==> src/rtl/sqrt_range_reduce_pkg.sv <==
`default_nettype none
// ============================================================================
// Module      : sqrt_pkg
// Description : Shared constants, stage-2 payload type and an 8-bit
//               leading-zero helper for the sqrt range-reduction stage.
// Revision    : 1.0 - initial release
// ============================================================================
package sqrt_pkg;

  localparam int IN_WIDTH   = 31;  // operand width, UQ7.24
  localparam int IN_FRAC    = 24;  // operand fractional bits
  localparam int EXP_WIDTH  = 6;   // exponent field width
  localparam int MANT_WIDTH = 26;  // mantissa width, UQ2.24
  localparam int EXP_BIAS   = 25;  // exponent field value of an operand in [1,2)
  localparam int ADDR_WIDTH = 6;   // table-index width shared with the sqrt stage
  localparam int LZ_WIDTH   = 5;   // leading-zero count width (0..31)

  // Payload held between the leading-zero stage and the formatting stage.
  typedef struct packed {
    logic                valid;
    logic                zero;
    logic [LZ_WIDTH-1:0] lz;
    logic [IN_WIDTH-1:0] e;
  } s2_t;

  // Leading zeros of an 8-bit group; result is meaningless for v == 0,
  // callers qualify it with their own all-zero flag.
  function automatic logic [2:0] lzc8(input logic [7:0] v);
    logic [2:0] cnt;
    logic       found;
    cnt   = 3'd0;
    found = 1'b0;
    for (int i = 7; i >= 0; i--) begin
      if (!found) begin
        if (v[i]) found = 1'b1;
        else      cnt   = cnt + 3'd1;
      end
    end
    return cnt;
  endfunction

endpackage
`default_nettype wire

==> src/rtl/sqrt_range_reduce_if.sv <==
`default_nettype none
// ============================================================================
// Module      : sqrt_range_reduce_if
// Description : Operand-in / normalized-result-out bundle of the sqrt
//               range-reduction stage.
// Revision    : 1.0 - initial release
// ============================================================================
interface sqrt_range_reduce_if;
  import sqrt_pkg::*;

  logic                  iValid;
  logic [IN_WIDTH-1:0]   iE;
  logic                  oValid;
  logic [EXP_WIDTH-1:0]  oExp_f;
  logic [MANT_WIDTH-1:0] oX_f;
  logic                  oZero;

  // Upstream side: supplies operands, observes results.
  modport master (
    output iValid, iE,
    input  oValid, oExp_f, oX_f, oZero
  );

  // Range-reduction stage side.
  modport slave (
    input  iValid, iE,
    output oValid, oExp_f, oX_f, oZero
  );

endinterface
`default_nettype wire

==> src/rtl/sqrt_range_reduce_lzd31.sv <==
`default_nettype none
// ============================================================================
// Module      : lzd31
// Description : Combinational 31-bit leading-zero counter, two-level tree of
//               8-bit groups. The operand is padded with a trailing 1 so the
//               32-bit count saturates at 31 for an all-zero operand.
// Revision    : 1.0 - initial release
// ============================================================================
module lzd31
  import sqrt_pkg::*;
(
  input  wire logic [30:0] a_i,
  output logic      [4:0]  cnt_o,
  output logic             zero_o
);

  logic [31:0] pad_w;
  logic [3:0]  grp_zero_w;
  logic [2:0]  grp_cnt_w [4];

  assign pad_w  = {a_i, 1'b1};
  assign zero_o = ~|a_i;

  genvar g;
  generate
    for (g = 0; g < 4; g++) begin : g_grp
      assign grp_zero_w[g] = ~|pad_w[8*g+7 -: 8];
      assign grp_cnt_w[g]  = lzc8(pad_w[8*g+7 -: 8]);
    end
  endgenerate

  // Second level: first non-empty group from the MSB end supplies the count.
  // Group 0 always holds the pad bit, so it terminates the search.
  always_comb begin
    cnt_o = {2'd3, grp_cnt_w[0]};
    if (!grp_zero_w[3])      cnt_o = {2'd0, grp_cnt_w[3]};
    else if (!grp_zero_w[2]) cnt_o = {2'd1, grp_cnt_w[2]};
    else if (!grp_zero_w[1]) cnt_o = {2'd2, grp_cnt_w[1]};
  end

endmodule
`default_nettype wire

==> src/rtl/sqrt_range_reduce.sv <==
`default_nettype none
// ============================================================================
// Module      : sqrt_range_reduce
// Description : 3-stage range reduction for the piecewise-linear sqrt.
//               Normalizes a UQ7.24 operand to exponent field + UQ2.24
//               mantissa so that e = oX_f/2^24 * 2^(2k),
//               k = floor((oExp_f - 25)/2).
//               Optional macro SQRT_RR_ROUND_EN: round-to-nearest with
//               saturation instead of truncation.
// Revision    : 1.0 - initial release
// ============================================================================
module sqrt_range_reduce #(
  parameter int IN_WIDTH   = sqrt_pkg::IN_WIDTH,
  parameter int IN_FRAC    = sqrt_pkg::IN_FRAC,
  parameter int EXP_WIDTH  = sqrt_pkg::EXP_WIDTH,
  parameter int MANT_WIDTH = sqrt_pkg::MANT_WIDTH
) (
  input  wire logic           iClk,
  input  wire logic           iRst_n,
  input  wire logic           iCe,
  sqrt_range_reduce_if.slave  bus
);
  import sqrt_pkg::*;

  generate
    if (IN_WIDTH != 31 || IN_FRAC != 24 || EXP_WIDTH != 6 || MANT_WIDTH != 26) begin : g_bad_param
      $error("sqrt_range_reduce supports only IN_WIDTH=31, IN_FRAC=24, EXP_WIDTH=6, MANT_WIDTH=26");
    end
  endgenerate

  // ---------------- S1: operand capture ----------------
  logic        s1_valid_q;
  logic [30:0] s1_e_q;

  // S1 register: capture operand and its valid flag.
  always_ff @(posedge iClk or negedge iRst_n) begin
    if (!iRst_n) begin
      s1_valid_q <= 1'b0;
      s1_e_q     <= '0;
    end else if (iCe) begin
      s1_valid_q <= bus.iValid;
      s1_e_q     <= bus.iE;
    end
  end

  // ---------------- S2: leading-zero detection ----------------
  logic [4:0] lzd_cnt;
  logic       lzd_zero;
  s2_t        s2_d;
  s2_t        s2_q;

  lzd31 u_lzd (
    .a_i    (s1_e_q),
    .cnt_o  (lzd_cnt),
    .zero_o (lzd_zero)
  );

  // S2 next state: operand plus its leading-zero count and zero flag.
  always_comb begin
    s2_d.valid = s1_valid_q;
    s2_d.zero  = lzd_zero;
    s2_d.lz    = lzd_cnt;
    s2_d.e     = s1_e_q;
  end

  // S2 register.
  always_ff @(posedge iClk or negedge iRst_n) begin
    if (!iRst_n)  s2_q <= '0;
    else if (iCe) s2_q <= s2_d;
  end

  // ---------------- S3: normalize and format ----------------
  logic [30:0] norm_d;
  logic [4:0]  msb_d;
  logic [25:0] mant_d;
  logic        valid_d;
  logic        zero_d;
  logic [5:0]  exp_d;
  logic [25:0] x_d;
`ifdef SQRT_RR_ROUND_EN
  logic [25:0] rnd_even_d;
  logic [26:0] rnd_odd_d;
`endif

  // S3 next state: shift MSB to bit 30, pick a [1,2) or [2,4) mantissa by
  // MSB parity so the exponent stays even-aligned for the sqrt tables.
  always_comb begin
    norm_d  = s2_q.e << s2_q.lz;
    msb_d   = 5'd30 - s2_q.lz;
`ifdef SQRT_RR_ROUND_EN
    rnd_even_d = {1'b0, norm_d[30:6]} + {25'd0, norm_d[5]};
    rnd_odd_d  = {1'b0, norm_d[30:5]} + {26'd0, norm_d[4]};
    if (!msb_d[0]) mant_d = rnd_even_d[25] ? 26'h1FF_FFFF : {1'b0, rnd_even_d[24:0]};
    else           mant_d = rnd_odd_d[26]  ? 26'h3FF_FFFF : rnd_odd_d[25:0];
`else
    if (!msb_d[0]) mant_d = {1'b0, norm_d[30:6]};
    else           mant_d = norm_d[30:5];
`endif
    valid_d = s2_q.valid;
    zero_d  = s2_q.zero;
    exp_d   = {1'b0, msb_d} + 6'd1;
    x_d     = mant_d;
    if (s2_q.zero) begin
      exp_d = '0;
      x_d   = '0;
    end
  end

  // Bits below the first discarded (rounding) bit never reach the output.
`ifdef SQRT_RR_ROUND_EN
  logic unused_norm_bits;
  assign unused_norm_bits = ^norm_d[3:0];
`else
  logic unused_norm_bits;
  assign unused_norm_bits = ^norm_d[4:0];
`endif

  logic       out_valid_q;
  logic       out_zero_q;
  logic [5:0] out_exp_q;
  logic [25:0] out_x_q;

  // S3 register: output stage.
  always_ff @(posedge iClk or negedge iRst_n) begin
    if (!iRst_n) begin
      out_valid_q <= 1'b0;
      out_zero_q  <= 1'b0;
      out_exp_q   <= '0;
      out_x_q     <= '0;
    end else if (iCe) begin
      out_valid_q <= valid_d;
      out_zero_q  <= zero_d;
      out_exp_q   <= exp_d;
      out_x_q     <= x_d;
    end
  end

  assign bus.oValid = out_valid_q;
  assign bus.oZero  = out_zero_q;
  assign bus.oExp_f = out_exp_q;
  assign bus.oX_f   = out_x_q;

endmodule
`default_nettype wire

==> src/flat_wrapper.sv <==
// flat-port wrapper written by rule: the top's interface ports become plain ports
module sqrt_range_reduce_flat import sqrt_pkg::*;
#(
  parameter int IN_WIDTH   = sqrt_pkg::IN_WIDTH,
  parameter int IN_FRAC    = sqrt_pkg::IN_FRAC,
  parameter int EXP_WIDTH  = sqrt_pkg::EXP_WIDTH,
  parameter int MANT_WIDTH = sqrt_pkg::MANT_WIDTH
)
  (iClk, iRst_n, iCe, bus_iValid, bus_iE, bus_oValid, bus_oExp_f, bus_oX_f, bus_oZero);
  sqrt_range_reduce_if bus_i ();
  input  wire logic iClk;
  input  wire logic iRst_n;
  input  wire logic iCe;
  input wire logic [$bits(bus_i.iValid)-1:0] bus_iValid;
  input wire logic [$bits(bus_i.iE)-1:0] bus_iE;
  output wire logic [$bits(bus_i.oValid)-1:0] bus_oValid;
  output wire logic [$bits(bus_i.oExp_f)-1:0] bus_oExp_f;
  output wire logic [$bits(bus_i.oX_f)-1:0] bus_oX_f;
  output wire logic [$bits(bus_i.oZero)-1:0] bus_oZero;
  assign bus_i.iValid = bus_iValid;
  assign bus_i.iE = bus_iE;
  assign bus_oValid = bus_i.oValid;
  assign bus_oExp_f = bus_i.oExp_f;
  assign bus_oX_f = bus_i.oX_f;
  assign bus_oZero = bus_i.oZero;
  sqrt_range_reduce #(.IN_WIDTH(IN_WIDTH), .IN_FRAC(IN_FRAC), .EXP_WIDTH(EXP_WIDTH), .MANT_WIDTH(MANT_WIDTH)) u_core (.iClk(iClk), .iRst_n(iRst_n), .iCe(iCe), .bus(bus_i));
endmodule
==> config.mk <==
export PLATFORM = ihp-sg13g2
export DESIGN_NAME = sqrt_range_reduce_flat
export DESIGN_NICKNAME = d
export VERILOG_FILES = /design/src/rtl/sqrt_range_reduce_pkg.sv /design/src/rtl/sqrt_range_reduce_if.sv /design/src/rtl/sqrt_range_reduce_lzd31.sv /design/src/rtl/sqrt_range_reduce.sv /design/src/flat_wrapper.sv
export SDC_FILE = /design/constraint.sdc
export NUM_CORES = 1
export LEC_CHECK = 0
export ABC_AREA = 1
export BUFFER_PORTS_ARGS = -buffer_cell sg13g2_buf_2
export CORE_ASPECT_RATIO = 1.4
export CORE_UTILIZATION = 60
export CTS_CLUSTER_DIAMETER = 100
export CTS_CLUSTER_SIZE = 8
export DETAILED_ROUTE_END_ITERATION = 8
export HOLD_SLACK_MARGIN = 0.08
export PLACE_DENSITY = 0.83
export SYNTH_ARGS = -nofsm -noshare
export SYNTH_HDL_FRONTEND = slang
export SYNTH_SLANG_ARGS = --single-unit
==> constraint.sdc <==
create_clock -name iClk -period 3 [get_ports iClk]
set_input_delay 0.45 -clock iClk [delete_from_list [all_inputs] [get_ports iClk]]
set_output_delay 0.45 -clock iClk [all_outputs]
set_load 0.02 [all_outputs]
### Word-level counts from Yosys, hierarchy flattened

Index checks and enable logic that the tools add are counted.

* word-level logic and storage cells: 159
* output and inout bits: 34
* register bits after elaboration: 104

* shift operators: 1
* add/subtract/negate cells: 29
* reductions and logical operators: 5
* multiplexer cells: 114

Operators with widths (count)
* $mux W3: 54
* $add A3 B1 Y3 const B: 27
* $mux W1: 54
* $mux W26: 2
* $reduce_or A31 Y1: 1
* $shl A31 B5 Y31: 1
* $reduce_or A8 Y1: 3
* $mux W5: 2
* $add A5 B1 Y6 const B: 1
* $mux W6: 1
* $sub A5 B5 Y5 const A: 1
* $mux W4: 1
* $logic_not A1 Y1: 1

### Longest topological paths before layout

Gate-level depths: netlist (run 1).

* word-level depth: 25
* mapped depth: 15

### By module

A second synthesis (run 1) with hierarchy kept.

* cell total of the unflattened synthesis: 818
* area, all modules: 11905.9 µm²

By module, submodules not included
* sqrt_range_reduce: times used 1, seq. area each 5094.8 µm², cells each 701, area an instance 10931.6 µm²
* lzd31: times used 1, seq. area each 0.0 µm², cells each 117, area an instance 974.3 µm²

### Worst setup path after synthesis (run 1)

Ideal clock, no wire load.

* path type: reg-to-reg
* start point: register u_core.s2_q[31] in the netlist's numbering
* end point: register u_core.out_x_q[16] (netlist: u_core.bus.oX_f[16])
* setup slack: 1819 ps
* setup time: 117 ps
* required time: 2883 ps
* data arrival time: 1063 ps
* clock period less this slack: 1181 ps
* buffers on the path: 3
* stages on the path, launching flop included: 14
* cell sequence: dfrbpq_1 > buf_16 > buf_16 > buf_16 > o21ai_1 > nor2_1 > a21oi_2 > nand2_1 > nand3_1 > nor2b_1 > nand3_1 > nand2_1 > nand2_1 > nand2_1

* cells in the longest elaborated chain, start to end: 3

Ends and longest elaborated chain
* start: declaration: RTL line sqrt_range_reduce.sv:50 `s2_t s2_q;`
* start signal: assignment: RTL line sqrt_range_reduce.sv:68 `if (!iRst_n) s2_q <= '0;`
* start signal: assignment: RTL line sqrt_range_reduce.sv:69 `else if (iCe) s2_q <= s2_d;`
* $shl A31 B5 Y31 or $sub A5 B5 Y5 (tied branches): RTL line sqrt_range_reduce.sv:88, sqrt_range_reduce.sv:89
* $mux W26 *: RTL line sqrt_range_reduce.sv:96 `if (!msb_d[0]) mant_d = {1'b0, norm_d[30:6]};`
* $mux W26 *: RTL line sqrt_range_reduce.sv:103 `if (s2_q.zero) begin`
* end signal: assignment: RTL line sqrt_range_reduce.sv:129 `out_x_q <= '0;`
* end signal: assignment: RTL line sqrt_range_reduce.sv:134 `out_x_q <= x_d;`
* end: declaration: RTL line sqrt_range_reduce.sv:121 `logic [25:0] out_x_q;`

Mark *: on every way between the ends. The rest lies on a longest branch, timed or not.
A chain may end at the register's enable or synchronous reset.

### Worst setup path after layout (run 1)

Same ends and word-level chain as after synthesis.

==> flow_metrics.env, run 1 <==
export IMPL_status="finished with violations"
export IMPL_violations="max-fanout violations"
export IMPL_cell_type_with_the_highest_aggregate_area_in_the_netlist="dfrbpq_1"
export IMPL_layout_min_cycle_time_ns=1.731
export IMPL_globalplace_congestion=0.5350
export IMPL_synth_avg_cell_area_sq_um=13.37
export IMPL_coreArea_sq_um=18440
export IMPL_setup_worst_path_end_class="flop"
export IMPL_seqCellArea_sq_um=5095
export IMPL_clk_path_buf_depth=2
export IMPL_route_detailed_wl_per_inst_microns=22.54
export IMPL_critPathLaunchType="flop"
export IMPL_dieWidth_microns=151.8
export IMPL_final_fill_count=895
export IMPL_area_growth_synth_to_final_pct=12.24
export IMPL_required_time_of_the_critical_path_ns=3.19
export IMPL_finalCritPeriodShare_pct=57.70
export IMPL_reported_leakage_power_uw=0.4293
export IMPL_synth_cell_area_sq_um=11450
export IMPL_ios=69
export IMPL_post_synthesis_net_count=892
export IMPL_detailed_place_hpwl_mm=17.96
export IMPL_number_of_buffers_created_by_cts=17
export IMPL_cp_data_arrival_time_ns=1.92
export IMPL_regToRegSetupSlack_ns=1.27
export IMPL_final_hold_viol_count=0
export IMPL_placed_cell_area_sq_um=12060
export IMPL_fin_setup_tns_ns=0
export IMPL_grt_remaining_overflow=0
export IMPL_setup_ws_ns=1.269
export IMPL_clk_insertion_delay_late_ns=0.30
export IMPL_die_boundary_height_microns=198.5
export IMPL_slew_limit_headroom_pct=87.28
export IMPL_synth_top_cells_by_area="dfrbpq_1 (44%), nand2_1 (15%), o21ai_1 (9.7%)"
export IMPL_die_area_sq_um=30120
export IMPL_post_synth_num_cell_types=30
export IMPL_setup_viol=0
export IMPL_worst_r2r_endpoint="u_core.bus.oX_f[16]"
export IMPL_number_of_max_fanout_violations_in_the_final_report=1
export IMPL_synth_warnings=1
export IMPL_post_layout_total_power_uw=4184
export IMPL_first_global_vias=5844
export IMPL_clk_transition_reported_paths_ns=0.03
export IMPL_drv_slew=0
export IMPL_min_delay_path_depth=2
export IMPL_unrepaired_setup_endpoints_after_global_routing="false"
export IMPL_min_from="u_core.s1_e_q[22]"
export IMPL_floorplan_rows=42
export IMPL_post_route_cells_drive_above_1_share_pct=10.39
export IMPL_ir_drop_v=0.008956
export IMPL_drv_max_cap_violation_count=0
export IMPL_hold_crit_path_type="flop to flop"
export IMPL_post_synth_inst_count=857
export IMPL_detailroute_wirelength_metal3_mm=8.536
export IMPL_cts_hold_buffers=0
export IMPL_drt_metal2_wl_mm=11.34
export IMPL_antenna_found_initial=0
export IMPL_maxClockFrequency_mhz=577.7
export IMPL_pre_cts_slack_ns=1.100
export IMPL_post_cts_resized_instances=0
export IMPL_yosysSeqAreaShare_pct=44.48
export IMPL_metal4WireLength_mm=2.254
export IMPL_clock_sinks=104
export IMPL_worstHoldEndpoint="u_core.s2_q[22]"
export IMPL_worst_r2r_startpoint="u_core.s2_q[31]"
export IMPL_critical_path_peak_fanout=8
export IMPL_detail_route_antenna_nets=0
export IMPL_synthDominantCellAreaShare_pct=44.48
export IMPL_tightest_pin_transition_ns=0.3190
export IMPL_post_cts_setup_buffer_count=0
export IMPL_synthesis_stage_register_bit_count=104
export IMPL_dr_total_vias=6265
export IMPL_grt_max_degree=17
export IMPL_cts_tree="done"
export IMPL_fin_worst_hold_slack_ns=0.2849
export IMPL_first_pass_iters=4
export IMPL_antenna_cells=0
export IMPL_cts_root_buffer_cell="buf_8"
export IMPL_initial_utilization_pct=62.11
export IMPL_grt_first_pass_wirelength_mm=35.83
export IMPL_p_per_area_nw_per_um2=325.4
export IMPL_drt_iter0_drc=415
export IMPL_multiInputGateArea_sq_um=5296
export IMPL_depth_of_the_cts_h_tree=4
export IMPL_tap_cells=0
export IMPL_all_layer_global_routing_usage_pct=10.15
export IMPL_finish_net_count=1011
export IMPL_final_cell_area_sq_um=12860
export IMPL_drt_drc_violations_left=0
export IMPL_postRouteWirelength_mm=22.13
export IMPL_r2r_cells=14
export IMPL_worst_clock_skew_ns=0.01261
export IMPL_port_buffer_count=68
export IMPL_via_per_inst=6.380
export IMPL_critPathKind="flop to flop"
## worst max-delay path: stages (launching register included)
cell and delay [ns]:
dfrbpq_1 0.22, buf_1 0.14, buf_1 0.17, buf_1 0.17
nand2_1 0.08, o21ai_1 0.06, nand2_1 0.08, o21ai_1 0.09
nand2_1 0.10, and2_1 0.11, o21ai_1 0.12, nand3_1 0.10
nand2_1 0.07, nand2_1 0.05, nand2_1 0.04
## registers in the layout, indices dropped and copies added, names as in the netlist
name	flops
u_core.bus.oX_f	26
u_core.bus.oValid	1
u_core.s1_valid_q	1
u_core.s2_q	36
u_core.valid_d	1
u_core.s1_e_q	31
u_core.bus.oZero	1
u_core.bus.oExp_f	6
u_core.zero_d	1
## where the power goes
group	internal [uW]	switching, uW	total, uW
Combinational	284	523	807
Sequential	2100	75.1	2170
Clock	806	399	1210
Total	3190	997	4180
## Yosys cell counts (all sizes together)
master,count
nand3b,1
o21ai,123
a22oi,12
dfrbpq,104
nand4,10
nor3,5
mux2,8
buf,50
nand3,62
a21oi,59
nor4,4
and2,6
nand2b,14
nor2b,6
and3,1
a21o,5
nand2,240
nor2,66
inv,81
## worst max path at each step
stage	startpoint	to	slack (ns)	depth (start not counted)
floorplan	u_core.s2_q[31]	u_core.bus.oX_f[16]	1.82	13
global placement	iCe	u_core.s2_q[9]	1.17	10
detailed placement	iCe	u_core.s2_q[9]	1.10	10
CTS	u_core.s2_q[31]	u_core.bus.oX_f[19]	1.29	13
global route	u_core.s2_q[31]	u_core.bus.oX_f[16]	1.08	15
finish	u_core.s2_q[31]	u_core.bus.oX_f[16]	1.27	14
## final cells by class
cell class,instances,area share (%)
Multi-Input combinational cell,622,41.19
Sequential cell,104,39.63
Timing Repair Buffer,150,9.427
Clock buffer,17,5.828
Inverter,81,3.585
Clock inverter,8,0.3387
## cell usage in the layout (no fill, tap or decap), types with 2 or more instances in the layout
master    synthesis  layout
buf_2            12      68
buf_1            27      82
dfrbpq_1        104     104
a21oi_1          58      58
inv_2             2       2
nand2b_1         14      14
nand4_1          10      10
nor2_2            5       5
nand3_1          62      62
nor4_1            2       2
inv_1            76      84
nor2b_1           6       6
nand2_2           3       3
nor2_1           61      61
and2_1            6       6
inv_4             3       3
a22oi_1          12      12
nor4_2            2       2
buf_16            3      16
a21o_1            5       5
mux2_1            8       8
o21ai_1         123     123
nor3_1            4       4
nand2_1         237     237
## metrics by stage
step           util, %  instances
2_1_floorplan        -        857
3_3_place_gp     65.42        957
3_5_place_dp     65.42        957
4_1_cts          69.72        982
5_1_grt          69.72        982
6_report         69.72        982
## routing by layer
metal | GRT usage (%) | up-vias | part of all wire [%]
Metal1 | - | 3138 | -
Metal2 | 28.14 | 2773 | 51
Metal3 | 13.52 | 352 | 39
Metal4 | 1.027 | 2 | 10
Metal5 | 0 | - | 0.014
## cells by family (layout without fill, tap and decap cells)
kind of cell,count (synthesis),in the layout,share of synthesized area [%]
buffers and inverters,131,256,9.283
multiplexers,8,8,1.267
flip-flops,104,104,44.48
AO/OA/AOI/OAI,199,199,16.15
AND/OR/NAND/NOR,415,415,28.81
Power figures use the tool's default switching activity.
==> run 2, diff against run 1 <==
==> constraint.sdc (replaced) <==
create_clock -name iClk -period 1.65 [get_ports iClk]
set_input_delay 0.2475 -clock iClk [delete_from_list [all_inputs] [get_ports iClk]]
set_output_delay 0.2475 -clock iClk [all_outputs]
set_load 0.02 [all_outputs]
==> run 2 against run 1 <==
  * The flow still finishes with violations (max-fanout violations)
  * Critical path depth unchanged
  * Power increased by 82%
  * Largest power group unchanged
  * Sequential power increased by 82%
  * Critical path type unchanged
  * Highest routed layer is now Metal4
  * Combinational power increased by 85%
  * Maximum frequency increased by 13%
  * Cell count increased by 1.0%
  * Cell area increased by 0.92%
  * Flip-flop and latch count unchanged
==> flow_metrics.env, run 2 (synthesis results as in run 1) <==
export IMPL_status="finished with violations"
export IMPL_violations="max-fanout violations"
export IMPL_globalplace_congestion=0.5570
export IMPL_port_buffer_count=68
export IMPL_post_cts_resized_instances=0
export IMPL_cpPeakStageDelay_ns=0.25
export IMPL_cp_data_arrival_time_ns=1.72
export IMPL_min_from="bus_iE[25]"
export IMPL_final_hold_viol_count=0
export IMPL_via_per_inst=6.231
export IMPL_critPathSlowestCell="dfrbpq_1"
export IMPL_setup_ws_ns=0.1184
export IMPL_layout_cells_most_common_list="nand2_1 (237), o21ai_1 (123), dfrbpq_1 (104), inv_1 (84), buf_1 (83)"
export IMPL_route_detailed_wl_per_inst_microns=22.66
export IMPL_layout_min_cycle_time_ns=1.532
export IMPL_fin_worst_hold_slack_ns=0.1120
export IMPL_reported_leakage_power_uw=0.4202
export IMPL_grt_max_degree=17
export IMPL_cts_root_buffer_cell="buf_8"
export IMPL_pre_cts_slack_ns=0.1448
export IMPL_number_of_flip_flops_in_the_largest_register=36
export IMPL_slew_limit_headroom_pct=88.04
export IMPL_fin_setup_tns_ns=0
export IMPL_clk_path_buf_depth=2
export IMPL_area_growth_synth_to_final_pct=13.27
export IMPL_ios=69
export IMPL_tap_cells=0
export IMPL_depth_of_the_cts_h_tree=4
export IMPL_unrepaired_setup_endpoints_after_global_routing="true"
export IMPL_grt_first_pass_wirelength_mm=36.08
export IMPL_post_layout_total_power_uw=7628
export IMPL_worst_clock_skew_ns=0.01383
export IMPL_mostFrequentLayoutCell="nand2_1"
export IMPL_setup_viol=0
export IMPL_number_of_max_fanout_violations_in_the_final_report=1
export IMPL_cts_hold_buffers=0
export IMPL_initial_utilization_pct=62.11
export IMPL_post_cts_setup_buffer_count=0
export IMPL_dr_total_vias=6181
export IMPL_tightest_pin_transition_ns=0.2998
export IMPL_detailroute_wirelength_metal3_mm=8.405
export IMPL_clk_insertion_delay_late_ns=0.30
export IMPL_maxClockFrequency_mhz=652.9
export IMPL_dieWidth_microns=151.8
export IMPL_worstHoldEndpoint="u_core.s1_e_q[25]"
export IMPL_min_delay_path_depth=3
export IMPL_cts_tree="done"
export IMPL_detail_route_antenna_nets=0
export IMPL_hold_crit_path_type="input port to flop"
export IMPL_die_boundary_height_microns=198.5
export IMPL_drt_iter0_drc=432
export IMPL_detailed_place_hpwl_mm=18.37
export IMPL_required_time_of_the_critical_path_ns=1.84
export IMPL_postRouteWirelength_mm=22.48
export IMPL_post_route_cells_drive_above_1_share_pct=11.19
export IMPL_all_layer_global_routing_usage_pct=10.23
export IMPL_regMostFlops="u_core.s2_q"
export IMPL_drt_drc_violations_left=0
export IMPL_regToRegSetupSlack_ns=0.12
export IMPL_critical_path_peak_fanout=8
export IMPL_worst_r2r_endpoint="u_core.bus.oX_f[22]"
export IMPL_setup_worst_path_end_class="flop"
export IMPL_r2r_cells=14
export IMPL_drt_metal2_wl_mm=11.88
export IMPL_drv_slew=0
export IMPL_metal4WireLength_mm=2.196
export IMPL_critical_path_cell_chain="buf_2 > inv_4 > buf_1 > nand2b_1 > o21ai_1 > o21ai_1 > nand2_1 > o21ai_1 > nor2_1 > nor2_1 > nand3_1 > nand2_1 > nand2_1 > nand2_1"
export IMPL_antenna_cells=0
export IMPL_floorplan_rows=42
export IMPL_ir_drop_v=0.01334
export IMPL_clock_sinks=104
export IMPL_grt_remaining_overflow=0
export IMPL_finalCritPeriodShare_pct=92.83
export IMPL_drv_max_cap_violation_count=0
export IMPL_coreArea_sq_um=18440
export IMPL_first_pass_iters=5
export IMPL_number_of_buffers_created_by_cts=17
export IMPL_p_per_area_nw_per_um2=587.9
export IMPL_finish_net_count=1021
export IMPL_first_global_vias=5941
export IMPL_critPathKind="flop to flop"
export IMPL_clk_transition_reported_paths_ns=0.03
export IMPL_antenna_found_initial=0
export IMPL_worst_r2r_startpoint="u_core.s2_q[31]"
export IMPL_critPathLaunchType="flop"
export IMPL_die_area_sq_um=30120
export IMPL_critPathMostFrequentCell="nand2_1"
run 2: cell types whose count changed in the layout (fill, tap and decap cells not counted), sizes merged:
cell | before | now
buf | 167 | 177
run 2: worst max-delay path by stage:
stage,endpoint,slack [ns],from,cells past startpoint
5_1_grt,u_core.bus.oX_f[21],-0.005,u_core.s2_q[31],14
4_1_cts,u_core.bus.oX_f[15],0.13,u_core.s2_q[31],10
3_5_place_dp,u_core.bus.oX_f[22],0.14,u_core.s2_q[31],14
2_1_floorplan,u_core.bus.oX_f[16],0.47,u_core.s2_q[31],13
6_report,u_core.bus.oX_f[22],0.12,u_core.s2_q[31],14
3_3_place_gp,u_core.bus.oX_f[22],0.21,u_core.s2_q[31],14
run 2: layout make-up:
class | instances | area [sq um]
multi-input combinational | 622 | 5296
inverter | 81 | 460.9
clock inverter | 8 | 43.55
sequential | 104 | 5095
fill | 897 | 5467
timing repair buffer | 160 | 1330
clock buffer | 17 | 749.3
run 2: per-layer routing:
layer / part of all wire [%] / global-route usage (%)
Metal2: 53 / 28.33
Metal3: 37 / 13.18
Metal4: 9.8 / 1.671
Metal5: 0 / 0
run 2: through the flow:
stage               cells  utilization (%)  cell area, sq um
global route          992            70.36             12970
CTS                   992            70.36             12970
finish                992            70.36             12970
floorplan             857                -             11450
global placement      967            66.06             12180
detailed placement    967            66.06             12180
run 2: where the power goes:
group	internal, uW	switching (uW)
Sequential	3810	141
Combinational	537	955
Clock	1470	717
run 2: worst max-delay path, delay by kind of cell, from the launching register on:
kind,cells,cell delay (ns)
AO/OA/AOI/OAI,3,0.29
buffers and inverters,3,0.34
flip-flops,1,0.25
AND/OR/NAND/NOR,8,0.54
==> run 3, diff against run 2 <==
--- a/config.mk
+++ b/config.mk
@@ -6,14 +6,15 @@
 export NUM_CORES = 1
 export LEC_CHECK = 0
 export ABC_AREA = 1
-export BUFFER_PORTS_ARGS = -buffer_cell sg13g2_buf_2
 export CORE_ASPECT_RATIO = 1.4
 export CORE_UTILIZATION = 60
 export CTS_CLUSTER_DIAMETER = 100
 export CTS_CLUSTER_SIZE = 8
 export DETAILED_ROUTE_END_ITERATION = 8
+export DONT_BUFFER_PORTS = 1
 export HOLD_SLACK_MARGIN = 0.08
-export PLACE_DENSITY = 0.83
+export PLACE_DENSITY = 0.78
 export SYNTH_ARGS = -nofsm -noshare
 export SYNTH_HDL_FRONTEND = slang
+export SYNTH_HIERARCHICAL = 1
 export SYNTH_SLANG_ARGS = --single-unit
==> run 3 against run 2 <==
  * The run still ends with max-fanout violations unresolved
  * Global-route usage fell by 0.30 points
  * Maximum frequency rose by 5.8%
  * First-iteration DRC count rose by 7.4%
  * Count of clock-buffer cells in the layout did not move
  * Sequential share of layout area rose by 0.59 points
  * Cell count fell by 11%
  * Worst setup slack improved by 0.085 ns
  * Combinational power fell by 16%
  * Sequential power rose by 5.8%
  * Routed wire length fell by 0.51%
  * Die area rose by 3.1%
  * Core utilization fell by 4.0 points
==> flow_metrics.env, run 3 <==
export IMPL_number_of_buffers_created_by_cts=17
export IMPL_route_detailed_wl_per_inst_microns=25.30
export IMPL_globalplace_congestion=0.5964
export IMPL_clk_path_buf_depth=2
export IMPL_yosysSeqAreaShare_pct=42.79
export IMPL_number_of_flip_flops_in_the_largest_register=36
export IMPL_setup_viol=0
export IMPL_postRouteWirelength_mm=22.37
export IMPL_final_hold_viol_count=0
export IMPL_die_area_sq_um=31070
export IMPL_dieWidth_microns=154.1
export IMPL_hold_crit_path_type="input port to asynchronous set/reset pin"
export IMPL_grt_max_degree=120
export IMPL_tap_cells=0
export IMPL_mostFrequentLayoutCell="nand2_1"
export IMPL_synth_warnings=5
export IMPL_post_synth_inst_count=818
export IMPL_finish_net_count=913
export IMPL_clk_transition_reported_paths_ns=0.03
export IMPL_ios=69
export IMPL_detail_route_antenna_nets=0
export IMPL_drt_drc_violations_left=0
export IMPL_final_fill_count=919
export IMPL_first_global_vias=5681
export IMPL_post_synth_num_cell_types=34
export IMPL_status="finished with violations"
export IMPL_synth_top_flop_cell="dfrbpq_1"
export IMPL_unrepaired_setup_endpoints_after_global_routing="false"
export IMPL_setup_worst_path_end_class="flop"
export IMPL_synth_avg_cell_area_sq_um=14.56
export IMPL_critical_path_peak_fanout=7
export IMPL_detailed_place_hpwl_mm=16.87
export IMPL_layout_min_cycle_time_ns=1.447
export IMPL_clock_sinks=104
export IMPL_number_of_max_fanout_violations_in_the_final_report=1
export IMPL_drv_slew=0
export IMPL_tightest_pin_transition_ns=0.2025
export IMPL_seqCellArea_sq_um=5097
export IMPL_multiInputGateArea_sq_um=5608
export IMPL_dr_total_vias=5920
export IMPL_first_pass_iters=5
export IMPL_layout_cells_most_common_list="nand2_1 (213), nand3_1 (133), dfrbpq_1 (103), inv_1 (60), buf_1 (53)"
export IMPL_grt_first_pass_wirelength_mm=36.26
export IMPL_regMostFlops="u_core/s2_q"
export IMPL_finalCritPeriodShare_pct=87.70
export IMPL_critical_path_cell_chain="buf_1 > buf_1 > nand2_1 > o21ai_1 > o21ai_1 > a21oi_1 > nor2_1 > nor2_1 > nand3_1 > o21ai_1"
export IMPL_initial_utilization_pct=61.78
export IMPL_die_boundary_height_microns=201.7
export IMPL_fin_setup_tns_ns=0
export IMPL_reported_leakage_power_uw=0.4917
export IMPL_floorplan_rows=43
export IMPL_critPathKind="flop to flop"
export IMPL_post_cts_setup_buffer_count=0
export IMPL_antenna_found_initial=0
export IMPL_netlist_top_cells_count="nand2_1 (213), nand3_1 (133), dfrbpq_1 (104)"
export IMPL_post_route_cells_drive_above_1_share_pct=7.127
export IMPL_synthesis_stage_register_bit_count=104
export IMPL_all_layer_global_routing_usage_pct=9.931
export IMPL_worst_clock_skew_ns=0.007338
export IMPL_maxClockFrequency_mhz=691.0
export IMPL_cell_type_with_the_highest_aggregate_area_in_the_netlist="dfrbpq_1"
export IMPL_required_time_of_the_critical_path_ns=1.82
export IMPL_post_layout_total_power_uw=7630
export IMPL_critPathSlowestCell="dfrbpq_2"
export IMPL_critPathLaunchType="flop"
export IMPL_critPathMostFrequentCell="o21ai_1"
export IMPL_area_growth_synth_to_final_pct=7.406
export IMPL_violations="max-fanout violations"
export IMPL_clk_insertion_delay_late_ns=0.30
export IMPL_ir_drop_v=0.01928
export IMPL_drt_iter0_drc=464
export IMPL_cp_data_arrival_time_ns=1.61
export IMPL_cts_tree="done"
export IMPL_depth_of_the_cts_h_tree=4
export IMPL_cts_root_buffer_cell="buf_8"
export IMPL_slew_limit_headroom_pct=91.93
export IMPL_synth_top_cells_by_area="dfrbpq_1 (43%), nand2_1 (13%), nand3_1 (10%)"
export IMPL_post_synthesis_net_count=853
export IMPL_post_synth_top_count_cell="nand2_1"
export IMPL_p_per_area_nw_per_um2=596.6
export IMPL_coreArea_sq_um=19270
export IMPL_port_buffer_count=0
export IMPL_antenna_cells=0
export IMPL_drv_max_cap_violation_count=0
export IMPL_synthDominantCellAreaShare_pct=42.79
export IMPL_synth_cell_area_sq_um=11910
export IMPL_via_per_inst=6.697
export IMPL_grt_remaining_overflow=0
export IMPL_cpPeakStageDelay_ns=0.25
==> run 3: area by class of cell <==
class                      instances  share of cell area (%)
inverter                          58                   2.852
clock buffer                      17                   5.860
timing repair buffer              87                   7.236
clock inverter                     8                  0.3405
sequential                       104                   39.86
multi-input combinational        610                   43.86
==> run 3: what timing repair did <==
| item | CTS | global route |
|---|---|---|
| hold buffers | 32 | 0 |
| endpoints found under the hold margin | 32 | 0 |
| endpoints found under the setup margin | 0 | 8 |
| gates resized for setup | 0 | 2 |
==> run 3: final timing paths <==
| check | start | to | slack [ns] | cells past startpoint |
|---|---|---|---|---|
| max in group asynchronous | iRst_n | u_core/bus.oX_f[7] | 1.42 | 0 |
| min in group iClk | iCe | u_core/bus.oX_f[25] | 0.06 | 1 |
| max reg2reg | u_core/s2_q[31] | u_core/bus.oX_f[25] | 0.20 | 10 |
| min | iRst_n | u_core/s1_e_q[29] | 0.06 | 0 |
| min reg2reg | u_core/s1_valid_q | u_core/valid_d | 0.31 | 1 |
| max | u_core/s2_q[31] | u_core/bus.oX_f[25] | 0.20 | 10 |
==> run 3: per-layer routing <==
metal / GRT usage [%] / wire (microns)
Metal2: 26.24 / 11600
Metal4: 1.248 / 1909
Metal3: 13.73 / 8799
Metal5: 0 / 55
==> run 3: kinds of logic (layout without fill, tap and decap cells) <==
group	after synthesis	in the layout	synth area share, %
AO/OA/AOI/OAI	104	104	8.319
buffers and inverters	104	170	10.10
flip-flops	104	104	42.79
multiplexers	42	42	6.401
AND/OR/NAND/NOR	464	464	32.38
==> run 3: metrics by stage <==
step | utilization (%) | setup slack (ns) | cells | area [sq um] | hold slack (ns)
floorplan | - | 0.5565 | 818 | 11910 | 0.2844
global placement | 59.51 | 0.1790 | 827 | 11470 | 0.2995
detailed placement | 59.51 | 0.1119 | 827 | 11470 | 0.3090
CTS | 66.34 | 0.08782 | 884 | 12780 | 0.08823
global route | 66.36 | 0.03331 | 884 | 12790 | 0.08369
finish | 66.36 | 0.2029 | 884 | 12790 | 0.05707
==> run 3: worst max-delay path, delay by kind of cell, from the launching register on <==
| kind | cells | cell delay, ns |
|---|---|---|
| AOI/OAI and AO/OA | 4 | 0.39 |
| and+or+nand+nor | 4 | 0.35 |
| buffers and inverters | 2 | 0.32 |
| DFF | 1 | 0.25 |
==> run 3: power breakdown <==
| part | switching, uW | internal [uW] |
|---|---|---|
| clock | 732 | 1470 |
| sequential | 325 | 3850 |
| combinational | 745 | 507 |
